==> src/rtl/lcd1602_frame_writer.sv <==
// lcd1602_frame_writer
//   Owns a 2x16 character frame buffer that the host writes at random. It
//   waits out panel power-up, sends the HD44780 init commands, and then
//   refreshes the panel from the buffer forever. Every bus transaction runs
//   four phases: SETUP, EN_HI, HOLD and GAP. Each phase length is a parameter.
// Ports
//   clk, rst_n          system clock, asynchronous active-low reset
//   wr_en/addr/data     frame buffer write (addr 0-15 row 0, 16-31 row 1)
//   init_done           high once 0x38,0x0C,0x06,0x01 have completed
//   frame_done          one-cycle pulse when row 1 column 15 has completed
//   lcd_rs/rw/en/dat    panel bus (rw tied low, write only)
//   lcd_bl_p/lcd_bl_n   backlight, constant on
module lcd1602_frame_writer #(
  parameter int SETUP_CYC = 4,
  parameter int EN_CYC    = 16,
  parameter int HOLD_CYC  = 4,
  parameter int GAP_CYC   = 2500,
  parameter int CLR_CYC   = 100000,
  parameter int PWRUP_CYC = 1000000
) (
  input  logic       clk,
  input  logic       rst_n,
  input  logic       wr_en,
  input  logic [4:0] wr_addr,
  input  logic [7:0] wr_data,
  output logic       init_done,
  output logic       frame_done,
  output logic       lcd_rs,
  output logic       lcd_rw,
  output logic       lcd_en,
  output logic [7:0] lcd_dat,
  output logic       lcd_bl_p,
  output logic       lcd_bl_n
);
  localparam int MAXC = (PWRUP_CYC > CLR_CYC) ? PWRUP_CYC : CLR_CYC;
  localparam int CW   = $clog2(MAXC + 1);

  typedef enum logic [2:0] {PWRUP, INIT, ADDR0, ROW0, ADDR1, ROW1} seq_t;
  typedef enum logic [1:0] {SETUP, EN_HI, HOLD, GAP} ph_t;

  seq_t            seq, seq_n;
  ph_t             ph, ph_n;
  logic [3:0]      col, col_n;     // column index; in INIT it selects the command
  logic [CW-1:0]   cnt, cnt_n, len;
  logic            start, init_set, frame_set, rs_n;
  logic [7:0]      dat_n;
  logic [31:0][7:0] fbuf;

  assign lcd_rw   = 1'b0;
  assign lcd_bl_p = 1'b1;
  assign lcd_bl_n = 1'b0;

  always_comb begin
    // phase length; the clear command needs the long settle gap
    case (ph)
      SETUP:   len = CW'(SETUP_CYC);
      EN_HI:   len = CW'(EN_CYC);
      HOLD:    len = CW'(HOLD_CYC);
      default: len = (!lcd_rs && lcd_dat == 8'h01) ? CW'(CLR_CYC) : CW'(GAP_CYC);
    endcase
    if (seq == PWRUP) len = CW'(PWRUP_CYC);

    seq_n     = seq;
    ph_n      = ph;
    col_n     = col;
    cnt_n     = cnt + 1'b1;
    start     = 1'b0;
    init_set  = 1'b0;
    frame_set = 1'b0;
    if (cnt == len - 1'b1) begin
      cnt_n = '0;
      if (seq == PWRUP || ph == GAP) begin
        // end of the previous transaction: pick the next byte to send
        start = 1'b1;
        ph_n  = SETUP;
        case (seq)
          PWRUP: begin seq_n = INIT; col_n = '0; end
          INIT: begin
            col_n = col + 4'd1;
            if (col == 4'd3) begin seq_n = ADDR0; init_set = 1'b1; end
          end
          ADDR0: begin seq_n = ROW0; col_n = '0; end
          ROW0: begin
            col_n = col + 4'd1;
            if (col == 4'd15) seq_n = ADDR1;
          end
          ADDR1: begin seq_n = ROW1; col_n = '0; end
          default: begin
            col_n = col + 4'd1;
            if (col == 4'd15) begin seq_n = ADDR0; frame_set = 1'b1; end
          end
        endcase
      end else begin
        case (ph)
          SETUP:   ph_n = EN_HI;
          EN_HI:   ph_n = HOLD;
          default: ph_n = GAP;
        endcase
      end
    end

    rs_n = (seq_n == ROW0) || (seq_n == ROW1);
    case (seq_n)
      INIT: begin
        case (col_n[1:0])
          2'd0:    dat_n = 8'h38;
          2'd1:    dat_n = 8'h0C;
          2'd2:    dat_n = 8'h06;
          default: dat_n = 8'h01;
        endcase
      end
      ADDR0:   dat_n = 8'h80;
      ROW0:    dat_n = fbuf[{1'b0, col_n}];
      ADDR1:   dat_n = 8'hC0;
      ROW1:    dat_n = fbuf[{1'b1, col_n}];
      default: dat_n = 8'h00;
    endcase
  end

  always_ff @(posedge clk or negedge rst_n) begin
    if (!rst_n) begin
      seq        <= PWRUP;
      ph         <= SETUP;
      col        <= '0;
      cnt        <= '0;
      lcd_en     <= 1'b0;
      lcd_rs     <= 1'b0;
      lcd_dat    <= 8'h00;
      init_done  <= 1'b0;
      frame_done <= 1'b0;
    end else begin
      seq        <= seq_n;
      ph         <= ph_n;
      col        <= col_n;
      cnt        <= cnt_n;
      lcd_en     <= (ph_n == EN_HI);
      frame_done <= frame_set;
      if (init_set) init_done <= 1'b1;
      // The character is sampled once at SETUP entry and then held. A write
      // to the same address on this edge lands after the read (old value sent).
      if (start) begin
        lcd_rs  <= rs_n;
        lcd_dat <= dat_n;
      end
    end
  end

  always_ff @(posedge clk or negedge rst_n) begin
    if (!rst_n)     fbuf <= {32{8'h20}};
    else if (wr_en) fbuf[wr_addr] <= wr_data;
  end
endmodule
==> config.mk <==
export PLATFORM = ihp-sg13g2
export DESIGN_NAME = lcd1602_frame_writer
export DESIGN_NICKNAME = d
export VERILOG_FILES = /design/src/rtl/lcd1602_frame_writer.sv
export SDC_FILE = /design/constraint.sdc
export NUM_CORES = 1
export LEC_CHECK = 0
export ABC_AREA = 0
export BUFFER_PORTS_ARGS = -buffer_cell sg13g2_buf_2
export CAP_MARGIN = 0
export CORE_ASPECT_RATIO = 1.5
export CORE_MARGIN = 20
export CORE_UTILIZATION = 46
export DETAILED_ROUTE_END_ITERATION = 8
export GPL_ROUTABILITY_DRIVEN = 0
export GPL_TIMING_DRIVEN = 0
export SLEW_MARGIN = 5
export SYNTH_ARGS = -nofsm -noshare
export SYNTH_HDL_FRONTEND = slang
export SYNTH_SLANG_ARGS = --single-unit
==> constraint.sdc <==
create_clock -name clk -period 5.68 [get_ports clk]
set_clock_uncertainty 0.05 [all_clocks]
set_input_delay 1.136 -clock clk [delete_from_list [all_inputs] [get_ports clk]]
set_output_delay 1.136 -clock clk [all_outputs]
set_load 0.05 [all_outputs]
==> out/metrics.csv, run 1 <==
metric,value,unit
slew_violations,0,
hold_violations,0,
antenna_found_initial,0,
postCtsSetupBuffers,0,
crit_path_end_kind,register,
grt.total_usage,13.5,%
drv_fanout,0,
cts_max_level,3,
path_clk_slew,0.02,ns
dieArea,0.0848,mm²
status,"complete, no violations",
die_w,245,µm
max_slew_margin,72.2,%
synth.yosys.seq_area_share,50.4,%
min_period_over_period,65.4,%
layout-drive-gt1-share,7.57,%
firstDrtPassIters,5,
critical_path.max_fanout,8,
hold_buffers,0,
fin_setup_tns,0,ns
yosysMostFrequentCell,dfrbpq_1,
nets,1783,
netlist.area_leader.share,50.4,%
syn_area_per_cell,18.7,µm²
yosys_register_bits,297,
drt_iter0_markers,1501,
final-instance-count-excl-fill,1769,
synthXorXnorAreaFrac,1.06,%
die_h,347,µm
ff_latch_area,0.0145,mm²
worstSetupPathType,register to register,
clock_latency,0.28,ns
grt_setup_unrepaired,false,
synth_compound_area_share,11.5,%
grt_start_max_net_pins,9,
synth_simple_gate_area_share,13.3,%
metal4_usage,4.51,%
p_leak,2040,nW
startpoint,lcd_dat[2]$_DFFE_PN0P_,
fillCellCount,3326,
coreArea,0.0617,mm²
diodes,0,
synth_area_leaders,"dfrbpq_1 50%, mux2_1 17%, a221oi_1 3.4%",
wire_per_inst,49.6,µm
wl_metal3,33700,µm
wl_metal2,39500,µm
tap-cell-count,0,
grt.overflow.total,0,
numCtsBuffers,47,
hold_ws,0.245,ns
io_buffer_count,16,
required,5.77,ns
synth.top_cells.by_count,"297 x dfrbpq_1, 278 x mux2_1, 117 x buf_1, 107 x nand2_1, 102 x nor2_1",
gr-usage-metal3,18.5,%
drtAntennaViolNets,0,
cp-start-kind,register,
setup_viol,0,
max_slew.worst_pin.slew,0.698,ns
total_power,0.00579,W
area.growth.synth_to_final,12.3,%
synth_comb_area_leader,multiplexers,
drt-total-wl,87800,µm
fin_crit,3.71,ns
multi_input_area,0.0125,mm²
wl_metal4,14100,µm
cts-root-buf,buf_16,
synth.mux.area_fraction,17.5,%
metal2_usage,32.7,%
cts-resized-gates,0,
cts_tree,done,
crit-reg2reg-launch,lcd_dat[2]$_DFFE_PN0P_,
start_util,46.8,%
clock-sinks,297,
ir_drop,4.70,mV
clockBufferDepth,3,
cap_violations,0,
p_per_area,178,mW/mm²
grt-busiest-layer,Metal2,
drc,0,
via_per_inst,8.09,
synth_area,0.0289,mm²
dp_cells,1718,
grt_pass1_wl,123000,µm
synthCells,1546,
grt_pass1_vias,13700,
vias,14300,
crit_arrival,3.80,ns
synth_cell_types,39,
yosys.area.top_type,dfrbpq_1,
ys.flop_type,dfrbpq_1,
min-delay-path-class,register to register,
num_rows,80,
ys_warn_count,1,
post-dp-hpwl,68600,µm
num_io_pins,31,
fmax,0.269,GHz
worstHoldStart,cnt[1]$_DFF_PN0_,
sequential cells by signal (all words and copies together) (netlist names):
| signal | cells |
|---|---|
| fbuf | 256 |
| cnt | 20 |
| lcd_dat | 8 |
| col | 4 |
| seq | 3 |
| ph | 2 |
| frame_done | 1 |
| init_done | 1 |
| lcd_en | 1 |
| lcd_rs | 1 |
layer usage:
layer	share of wire [%]	vias to the layer above
Metal4	16	77
Metal5	0.51	-
Metal3	38	1060
Metal2	45	6944
Metal1	-	6233
worst paths after layout:
check / endpoint / slack (ns) / cells past startpoint
setup / recovery: lcd_dat[6]$_DFFE_PN0P_ / 1.97 / 17
hold / removal: cnt[1]$_DFF_PN0_ / 0.24 / 1
setup reg to reg: lcd_dat[6]$_DFFE_PN0P_ / 1.97 / 17
hold reg to reg: cnt[1]$_DFF_PN0_ / 0.24 / 1
max in group asynchronous: cnt[19]$_DFF_PN0_ / 3.51 / 5
min in group asynchronous: fbuf[231]$_DFFE_PN0P_ / 1.43 / 3
cell type report:
class,instances,share of cell area (%)
plain buffers,166,4.73
repair buffers,171,3.92
flip-flops and latches,297,44.9
clock buffers,50,7.00
tie cells,3,0.0672
multi-input cells,1034,38.5
clock inverters,1,0.0168
inverters,47,0.845
kinds of logic after synthesis:
| kind of cell | Yosys count |
|---|---|
| AOI/OAI and AO/OA | 305 |
| xor gates and xnor gates | 21 |
| buffers and inverters | 213 |
| DFF | 297 |
| muxes | 278 |
| other | 2 |
| and+or+nand+nor | 430 |
layout by cell type (no fill, tap or decap), drive strengths merged, types with 48 or more instances in the layout:
master,instances
nor2,103
dfrbpq,297
a21oi,77
a22oi,49
o21ai,89
nand3,55
inv,48
a221oi,67
buf,387
mux2,278
nand2,109
report_power, final:
part           internal (W)  total (W)  switching, W
combinational      0.000226   0.000396      0.000170
sequential          0.00329    0.00344      0.000158
clock               0.00128    0.00194      0.000662
total               0.00479    0.00579      0.000991
worst max-delay path, cell delays in order, from the launching register on:
cell	delay, ns
dfrbpq_1	0.24
nor4_2	0.26
and4_1	0.25
mux2_1	0.22
a21o_1	0.13
buf_2	0.09
buf_4	0.09
buf_1	0.19
nor3_2	0.33
buf_8	0.18
buf_1	0.26
buf_4	0.20
buf_1	0.28
nor2_1	0.13
nor4_1	0.24
a221oi_1	0.15
nor3_1	0.19
o21ai_1	0.08
metrics by stage:
| stage | area, µm² | util (%) | setup WS, ns |
|---|---|---|---|
| after CTS | 32400 | 52.5 | 2.05 |
| after global placement | 29000 | 47.0 | 0.519 |
| after global routing | 32400 | 52.5 | 1.81 |
| after detailed placement | 30100 | 48.9 | 2.06 |
| final | 32400 | 52.5 | 1.97 |
| after floorplan | 28900 | - | 3.37 |
(Power assumes the default switching activity.)
==> run 2: changes to the inputs <==
ABC_AREA = 1   (was 0)
clock period = 3.9 ns   (was 5.68 ns; I/O delays follow)
==> run 2 against run 1 <==
Synthesized area shrank 7.3%. Flip-flop and latch count stayed put. Critical path depth rose by 11. Total power is 43% higher. Combinational power rose by 39%.
==> out/metrics.csv, run 2 <==
metric,value,unit,change
status,"complete, no violations",,
startpoint,seq[2]$_DFF_PN0_,,
clockBufferDepth,3,,unchanged
die_h,335,µm,-3.3%
max_slew_margin,78.1,%,+6.0 points
num_io_pins,31,,unchanged
crit_path_end_kind,register,,
min_period_over_period,95.1,%,+30 points
synth_area_leaders,"dfrbpq_1 54%, nand2_1 13%, o21ai_1 9.5%",,
cap_violations,0,,unchanged
drv_fanout,0,,unchanged
cts_max_level,3,,unchanged
tap-cell-count,0,,unchanged
ir_drop,9.71,mV,+110%
nets,2000,,+12%
grt_pass1_wl,110000,µm,-11%
numCtsBuffers,47,,unchanged
worstSetupPathType,register to register,,
grt_pass1_vias,13200,,-3.7%
coreArea,0.0571,mm²,-7.4%
cpMostUsedCell,buf_2,,
clock-sinks,297,,unchanged
cpPeakStageDelay,0.35,ns,+0.02 ns
io_buffer_count,23,,+7
whs_path_depth,1,,unchanged
drtAntennaViolNets,0,,unchanged
diodes,0,,unchanged
fin_crit,3.71,ns,-0.00447 ns
synth.yosys.seq_area_share,54.4,%,+4.0 points
required,3.99,ns,-1.78 ns
yosys_register_bits,297,,unchanged
yosys.area.top_type,dfrbpq_1,,
ff2ff_setup_slack,0.19,ns,-1.78 ns
cp-start-kind,register,,
area.growth.synth_to_final,13.7,%,
drc,0,,unchanged
path_clk_slew,0.02,ns,about the same
ys_warn_count,1,,unchanged
holdPathEnd,cnt[1]$_DFF_PN0_,,
synth_cell_types,34,,-13%
hold_buffers,0,,unchanged
drt_iter0_markers,1423,,-5.2%
crit-reg2reg-launch,seq[2]$_DFF_PN0_,,
max_slew.worst_pin.slew,0.549,ns,-0.149 ns
netlist.area_leader.share,54.4,%,+4.0 points
final_cell_mix,"473 x nand2_1, 297 x dfrbpq_1, 279 x o21ai_1, 219 x buf_1, 126 x nand3_1",,
grt.overflow.total,0,,unchanged
fin_setup_tns,0,ns,unchanged
largest_reg_flops,256,,unchanged
synth.top_cells.by_count,"473 x nand2_1, 297 x dfrbpq_1, 279 x o21ai_1, 126 x nand3_1, 108 x nor2_1",,
clock_latency,0.27,ns,about the same
grt_start_max_net_pins,9,,unchanged
setup_viol,0,,unchanged
top_register,fbuf,,
min-delay-path-class,register to register,,
p_per_area,272,mW/mm²,+53%
p_leak,1830,nW,-10%
syn_area_per_cell,15.2,µm²,-18%
dieArea,0.0794,mm²,-6.3%
antenna_found_initial,0,,unchanged
slew_violations,0,,unchanged
synth_area,0.0267,mm²,-7.3%
drt-total-wl,77700,µm,-11%
num_rows,77,,-3.8%
reg.largest.list,"fbuf (256), cnt (20), lcd_dat (8)",,
start_util,46.8,%,about the same
via_per_inst,7.17,,-11%
r2r_cells,28,,+11
timing.final.ws_setup,0.191,ns,-1.78 ns
place_ws,-0.291,ns,-2.35 ns
cts_tree,done,,
wire_per_inst,39.1,µm,-21%
die_w,237,µm,-3.1%
synthCells,1755,,+14%
layout-drive-gt1-share,8.51,%,+0.93 points
grt.total_usage,12.8,%,-0.73 points
post-dp-hpwl,59600,µm,-13%
rr_endpoint,lcd_dat[6]$_DFFE_PN0P_,,
vias,14200,,-0.57%
crit_arrival,3.80,ns,about the same
slowest_stage,buf_1,,
critical_path.max_fanout,8,,unchanged
worstHoldStart,cnt[1]$_DFF_PN0_,,
yosysMostFrequentCell,nand2_1,,
ys.flop_type,dfrbpq_1,,
firstDrtPassIters,5,,unchanged
final_common_cell,nand2_1,,
cts-root-buf,buf_16,,
fmax,0.270,GHz,+0.12%
hold_violations,0,,unchanged
==> run 2: cell count changes after synthesis, moves of 38 or more <==
cell / before / now
nand3_1: 55 / 126
mux2_1: 278 / 0
a22oi_1: 49 / 11
nand2_1: 107 / 473
a221oi_1: 67 / 1
o21ai_1: 89 / 279
==> run 2: critical path: cells and delay by family (launching register included) <==
kind / cells / cell delay, ns
buf+inv: 12 / 1.85
simple gates: 13 / 1.15
compound gates: 3 / 0.35
flops: 1 / 0.18
==> run 2: repair_timing <==
action / CTS / global route
setup buffers: 1 / 0
hold endpoints to repair: 0 / 0
gates resized for setup: 9 / 11
pin swaps: 1 / 0
setup endpoints to repair: 8 / 8
==> run 2: how the worst max path moves through the flow <==
| stage | endpoint | slack [ns] | cells past startpoint |
|---|---|---|---|
| floorplan | lcd_dat[2]$_DFFE_PN0P_ | 1.70 | 23 |
| finish | lcd_dat[6]$_DFFE_PN0P_ | 0.19 | 28 |
| detailed placement | lcd_dat[5]$_DFFE_PN0P_ | -0.29 | 31 |
| global route | lcd_dat[6]$_DFFE_PN0P_ | -0.00008 | 28 |
| CTS | lcd_dat[5]$_DFFE_PN0P_ | 0.07 | 31 |
| global placement | fbuf[91]$_DFFE_PN0P_ | -0.95 | 1 |
==> run 2: cells by family after synthesis <==
family | Yosys count | synth area share (%)
compound gates | 360 | 12.3
xor+xnor | 6 | 0.326
buf+inv | 201 | 5.94
flops | 297 | 54.4
other cells | 2 | 0.0543
simple gates | 889 | 26.9
==> run 2: metal layers <==
layer / wire length (µm) / part of all wire [%] / track usage (%)
Metal2: 36300 / 47 / 31.8
Metal3: 30700 / 39 / 18.0
Metal4: 10200 / 13 / 3.03
Metal5: 501 / 0.64 / 0.0971
==> run 2: through the flow <==
| step | total power, W | area, µm² | hold slack [ns] | utilization (%) | std cells |
|---|---|---|---|---|---|
| floorplan | 0.00525 | 26800 | 0.209 | - | 1756 |
| global placement | 0.00548 | 27000 | 0.225 | 47.2 | 1779 |
| detailed placement | 0.00548 | 28100 | 0.224 | 49.2 | 1934 |
| CTS | 0.00826 | 30400 | 0.231 | 53.2 | 1986 |
| global route | 0.00848 | 30400 | 0.240 | 53.2 | 1986 |
| finish | 0.00828 | 30400 | 0.228 | 53.2 | 1986 |
==> run 2: where the power goes <==
group          switching (W)  internal (W)
Sequential          0.000171       0.00475
Clock               0.000939       0.00187
Combinational       0.000330      0.000223
==> run 2: layout make-up <==
class	instances	area, µm²
Fill cell	3244	26700
Sequential cell	297	14500
Multi-Input combinational cell	1255	10600
Clock buffer	50	2270
Timing Repair Buffer	179	1380
Buffer	116	1090
Inverter	85	494
Tie cell	3	21.8
Clock inverter	1	5.44
==> run 3: changes to the inputs <==
CTS_BUF_LIST = sg13g2_buf_2 sg13g2_buf_4 sg13g2_buf_8   (was default)
PLACE_DENSITY_LB_ADDON = 0.12   (was default)
==> run 3 against run 2 <==
Sequential share of layout area increased by 1.8 points. Hold slack improved by 0.0034 ns. Register-to-register slack improved by 0.06 ns. Utilization decreased by 1.9 points. Largest power group unchanged. Count of clock-buffer cells in the layout decreased by 1. Fmax increased by 1.5%. Die area unchanged. Critical path type unchanged.
==> out/metrics.csv, run 3 (synthesized netlist as in run 2, its figures left out) <==
metric,value,unit,change
status,"complete, no violations",,
numCtsBuffers,47,,unchanged
min_period_over_period,93.7,%,-1.5 points
grt_pass1_wl,111000,µm,+1.4%
slew_violations,0,,unchanged
internal_power,0.00590,W,-14%
total_power,0.00723,W,-13%
cap_violations,0,,unchanged
drt-total-wl,79100,µm,+1.8%
cts-root-buf,buf_8,,
wl_metal3,31100,µm,+1.4%
antenna_found_initial,0,,unchanged
rr_endpoint,lcd_dat[3]$_DFFE_PN0P_,,
max_slew.worst_pin.slew,0.502,ns,-0.0468 ns
ff_latch_area,0.0145,mm²,unchanged
whs_path_depth,2,,+1
pwr-share-clk,24.2,%,-9.7 points
vias,14100,,-0.76%
cts_max_level,3,,unchanged
largest_reg_flops,256,,unchanged
slowest_stage,buf_2,,
post-dp-hpwl,60700,µm,+1.9%
cts_tree,done,,
via_per_inst,7.11,,-0.81%
coreArea,0.0571,mm²,unchanged
holdPathEnd,init_done$_DFFE_PN0P_,,
critical_path.max_fanout,8,,unchanged
die_w,237,µm,unchanged
cpMostUsedCell,buf_2,,
clock_latency,0.30,ns,+0.03 ns
crit-reg2reg-launch,seq[1]$_DFF_PN0_,,
drv_fanout,0,,unchanged
wire_per_inst,39.8,µm,+1.8%
grt.overflow.total,0,,unchanged
clock-sinks,297,,unchanged
drtAntennaViolNets,0,,unchanged
cp-start-kind,register,,
grt.total_usage,13.1,%,+0.25 points
start_util,46.8,%,unchanged
fmax,0.274,GHz,+1.5%
diodes,0,,unchanged
pwr-share-seq,68.0,%,+8.5 points
wl_metal4,9480,µm,-7.0%
crit_path_end_kind,register,,
switching_power,0.00133,W,-7.8%
grt_setup_unrepaired,false,,
top_register,fbuf,,
num_io_pins,31,,unchanged
reg.largest.list,"fbuf (256), cnt (20), lcd_dat (8)",,
fin_area,0.0293,mm²,-3.5%
grt_start_max_net_pins,9,,unchanged
hold_violations,0,,unchanged
path_clk_slew,0.03,ns,about the same
setup_viol,0,,unchanged
power_frac_comb,7.8,%,+1.1 points
nets,2001,,+0.050%
p_per_area,246,mW/mm²,-9.5%
wl_metal2,38300,µm,+5.5%
num_rows,77,,unchanged
final_cell_mix,"473 x nand2_1, 297 x dfrbpq_1, 279 x o21ai_1, 216 x buf_1, 126 x nand3_1",,
cpPeakStageDelay,0.22,ns,-0.13 ns
fin_crit,3.65,ns,-0.0566 ns
topRoutingLayerUsed,Metal5,,
crit_arrival,3.79,ns,about the same
clockBufferDepth,3,,unchanged
final_common_cell,nand2_1,,
p_leak,1860,nW,+1.2%
die_h,335,µm,unchanged
place_ws,-0.393,ns,-0.103 ns
r2r_cells,30,,+7.1%
postPlaceCellArea,0.0281,mm²,about the same
max_slew_margin,80.0,%,+1.9 points
area.growth.synth_to_final,9.67,%,
tap-cell-count,0,,unchanged
grt_pass1_vias,13200,,-0.21%
io_buffer_count,23,,unchanged
worstSetupPathType,register to register,,
timing.final.ws_setup,0.247,ns,+0.0566 ns
min-delay-path-class,register to register,,
layout-drive-gt1-share,8.71,%,+0.20 points
ff2ff_setup_slack,0.25,ns,+0.06 ns
dieArea,0.0794,mm²,unchanged
multi_input_area,0.0106,mm²,unchanged
fin_setup_tns,0,ns,unchanged
firstDrtPassIters,5,,unchanged
worstHoldStart,init_done$_DFFE_PN0P_,,
drc,0,,unchanged
fillCellCount,3389,,+4.5%
ir_drop,10.6,mV,+9.7%
drt_iter0_markers,1379,,-3.1%
swShare,18.4,%,+0.98 points
required,4.03,ns,+0.04 ns
-- run 3: changes by cell type in the layout (fill, tap and decap cells not counted), sizes merged --
cell	change
inv	+1
-- run 3: per-layer routing --
metal | GRT usage, % | up-vias
Metal1 | - | 6479
Metal2 | 33.3 | 6804
Metal3 | 18.2 | 814
Metal4 | 2.43 | 28
Metal5 | 0 | -
-- run 3: layout make-up --
| cell class | instances | area share [%] |
|---|---|---|
| clock inverter | 2 | 0.0804 |
| sequential | 297 | 49.6 |
| multi-input combinational | 1255 | 36.1 |
| tie | 3 | 0.0742 |
| buffer | 116 | 3.73 |
| inverter | 85 | 1.68 |
| timing repair buffer | 180 | 4.77 |
| clock buffer | 49 | 3.94 |
-- run 3: power groups by stage --
| stage | Clock, W | Sequential (W) | Combinational [W] |
|---|---|---|---|
| after floorplan | 0 | 0.00489 | 0.000361 |
| after global placement | 0 | 0.00500 | 0.000502 |
| after detailed placement | 0 | 0.00495 | 0.000549 |
| after CTS | 0.00173 | 0.00491 | 0.000551 |
| after global routing | 0.00184 | 0.00494 | 0.000625 |
| final | 0.00175 | 0.00492 | 0.000561 |
-- run 3: repair_timing --
action	CTS	global route
pin swaps	1	0
resized for setup	10	14
endpoints found under the setup margin	8	8
setup buffers	1	0
hold buffers	0	0
-- run 3: worst max-delay path by stage --
| stage | end | cells past startpoint | from | slack, ns |
|---|---|---|---|---|
| floorplan | lcd_dat[2]$_DFFE_PN0P_ | 23 | lcd_dat[0]$_DFFE_PN0P_ | 1.70 |
| global placement | fbuf[134]$_DFFE_PN0P_ | 1 | rst_n | -0.92 |
| detailed placement | lcd_dat[5]$_DFFE_PN0P_ | 32 | seq[1]$_DFF_PN0_ | -0.39 |
| CTS | lcd_dat[2]$_DFFE_PN0P_ | 31 | seq[1]$_DFF_PN0_ | 0.01 |
| global route | lcd_dat[3]$_DFFE_PN0P_ | 31 | seq[2]$_DFF_PN0_ | 0.02 |
| finish | lcd_dat[3]$_DFFE_PN0P_ | 30 | seq[1]$_DFF_PN0_ | 0.25 |
-- run 3: through the flow --
| stage | cells | util [%] | hold WS [ns] |
|---|---|---|---|
| 2_1_floorplan | 1756 | - | 0.209 |
| 3_3_place_gp | 1779 | 47.2 | 0.221 |
| 3_5_place_dp | 1935 | 49.2 | 0.226 |
| 4_1_cts | 1987 | 51.3 | 0.235 |
| 5_1_grt | 1987 | 51.3 | 0.241 |
| 6_report | 1987 | 51.3 | 0.231 |
-- run 3: critical path, delay by kind of cell, from the launching register on --
| kind | cells | cell delay, ns |
|---|---|---|
| buffers and inverters | 12 | 1.67 |
| and+or+nand+nor | 18 | 1.64 |
| DFF | 1 | 0.18 |
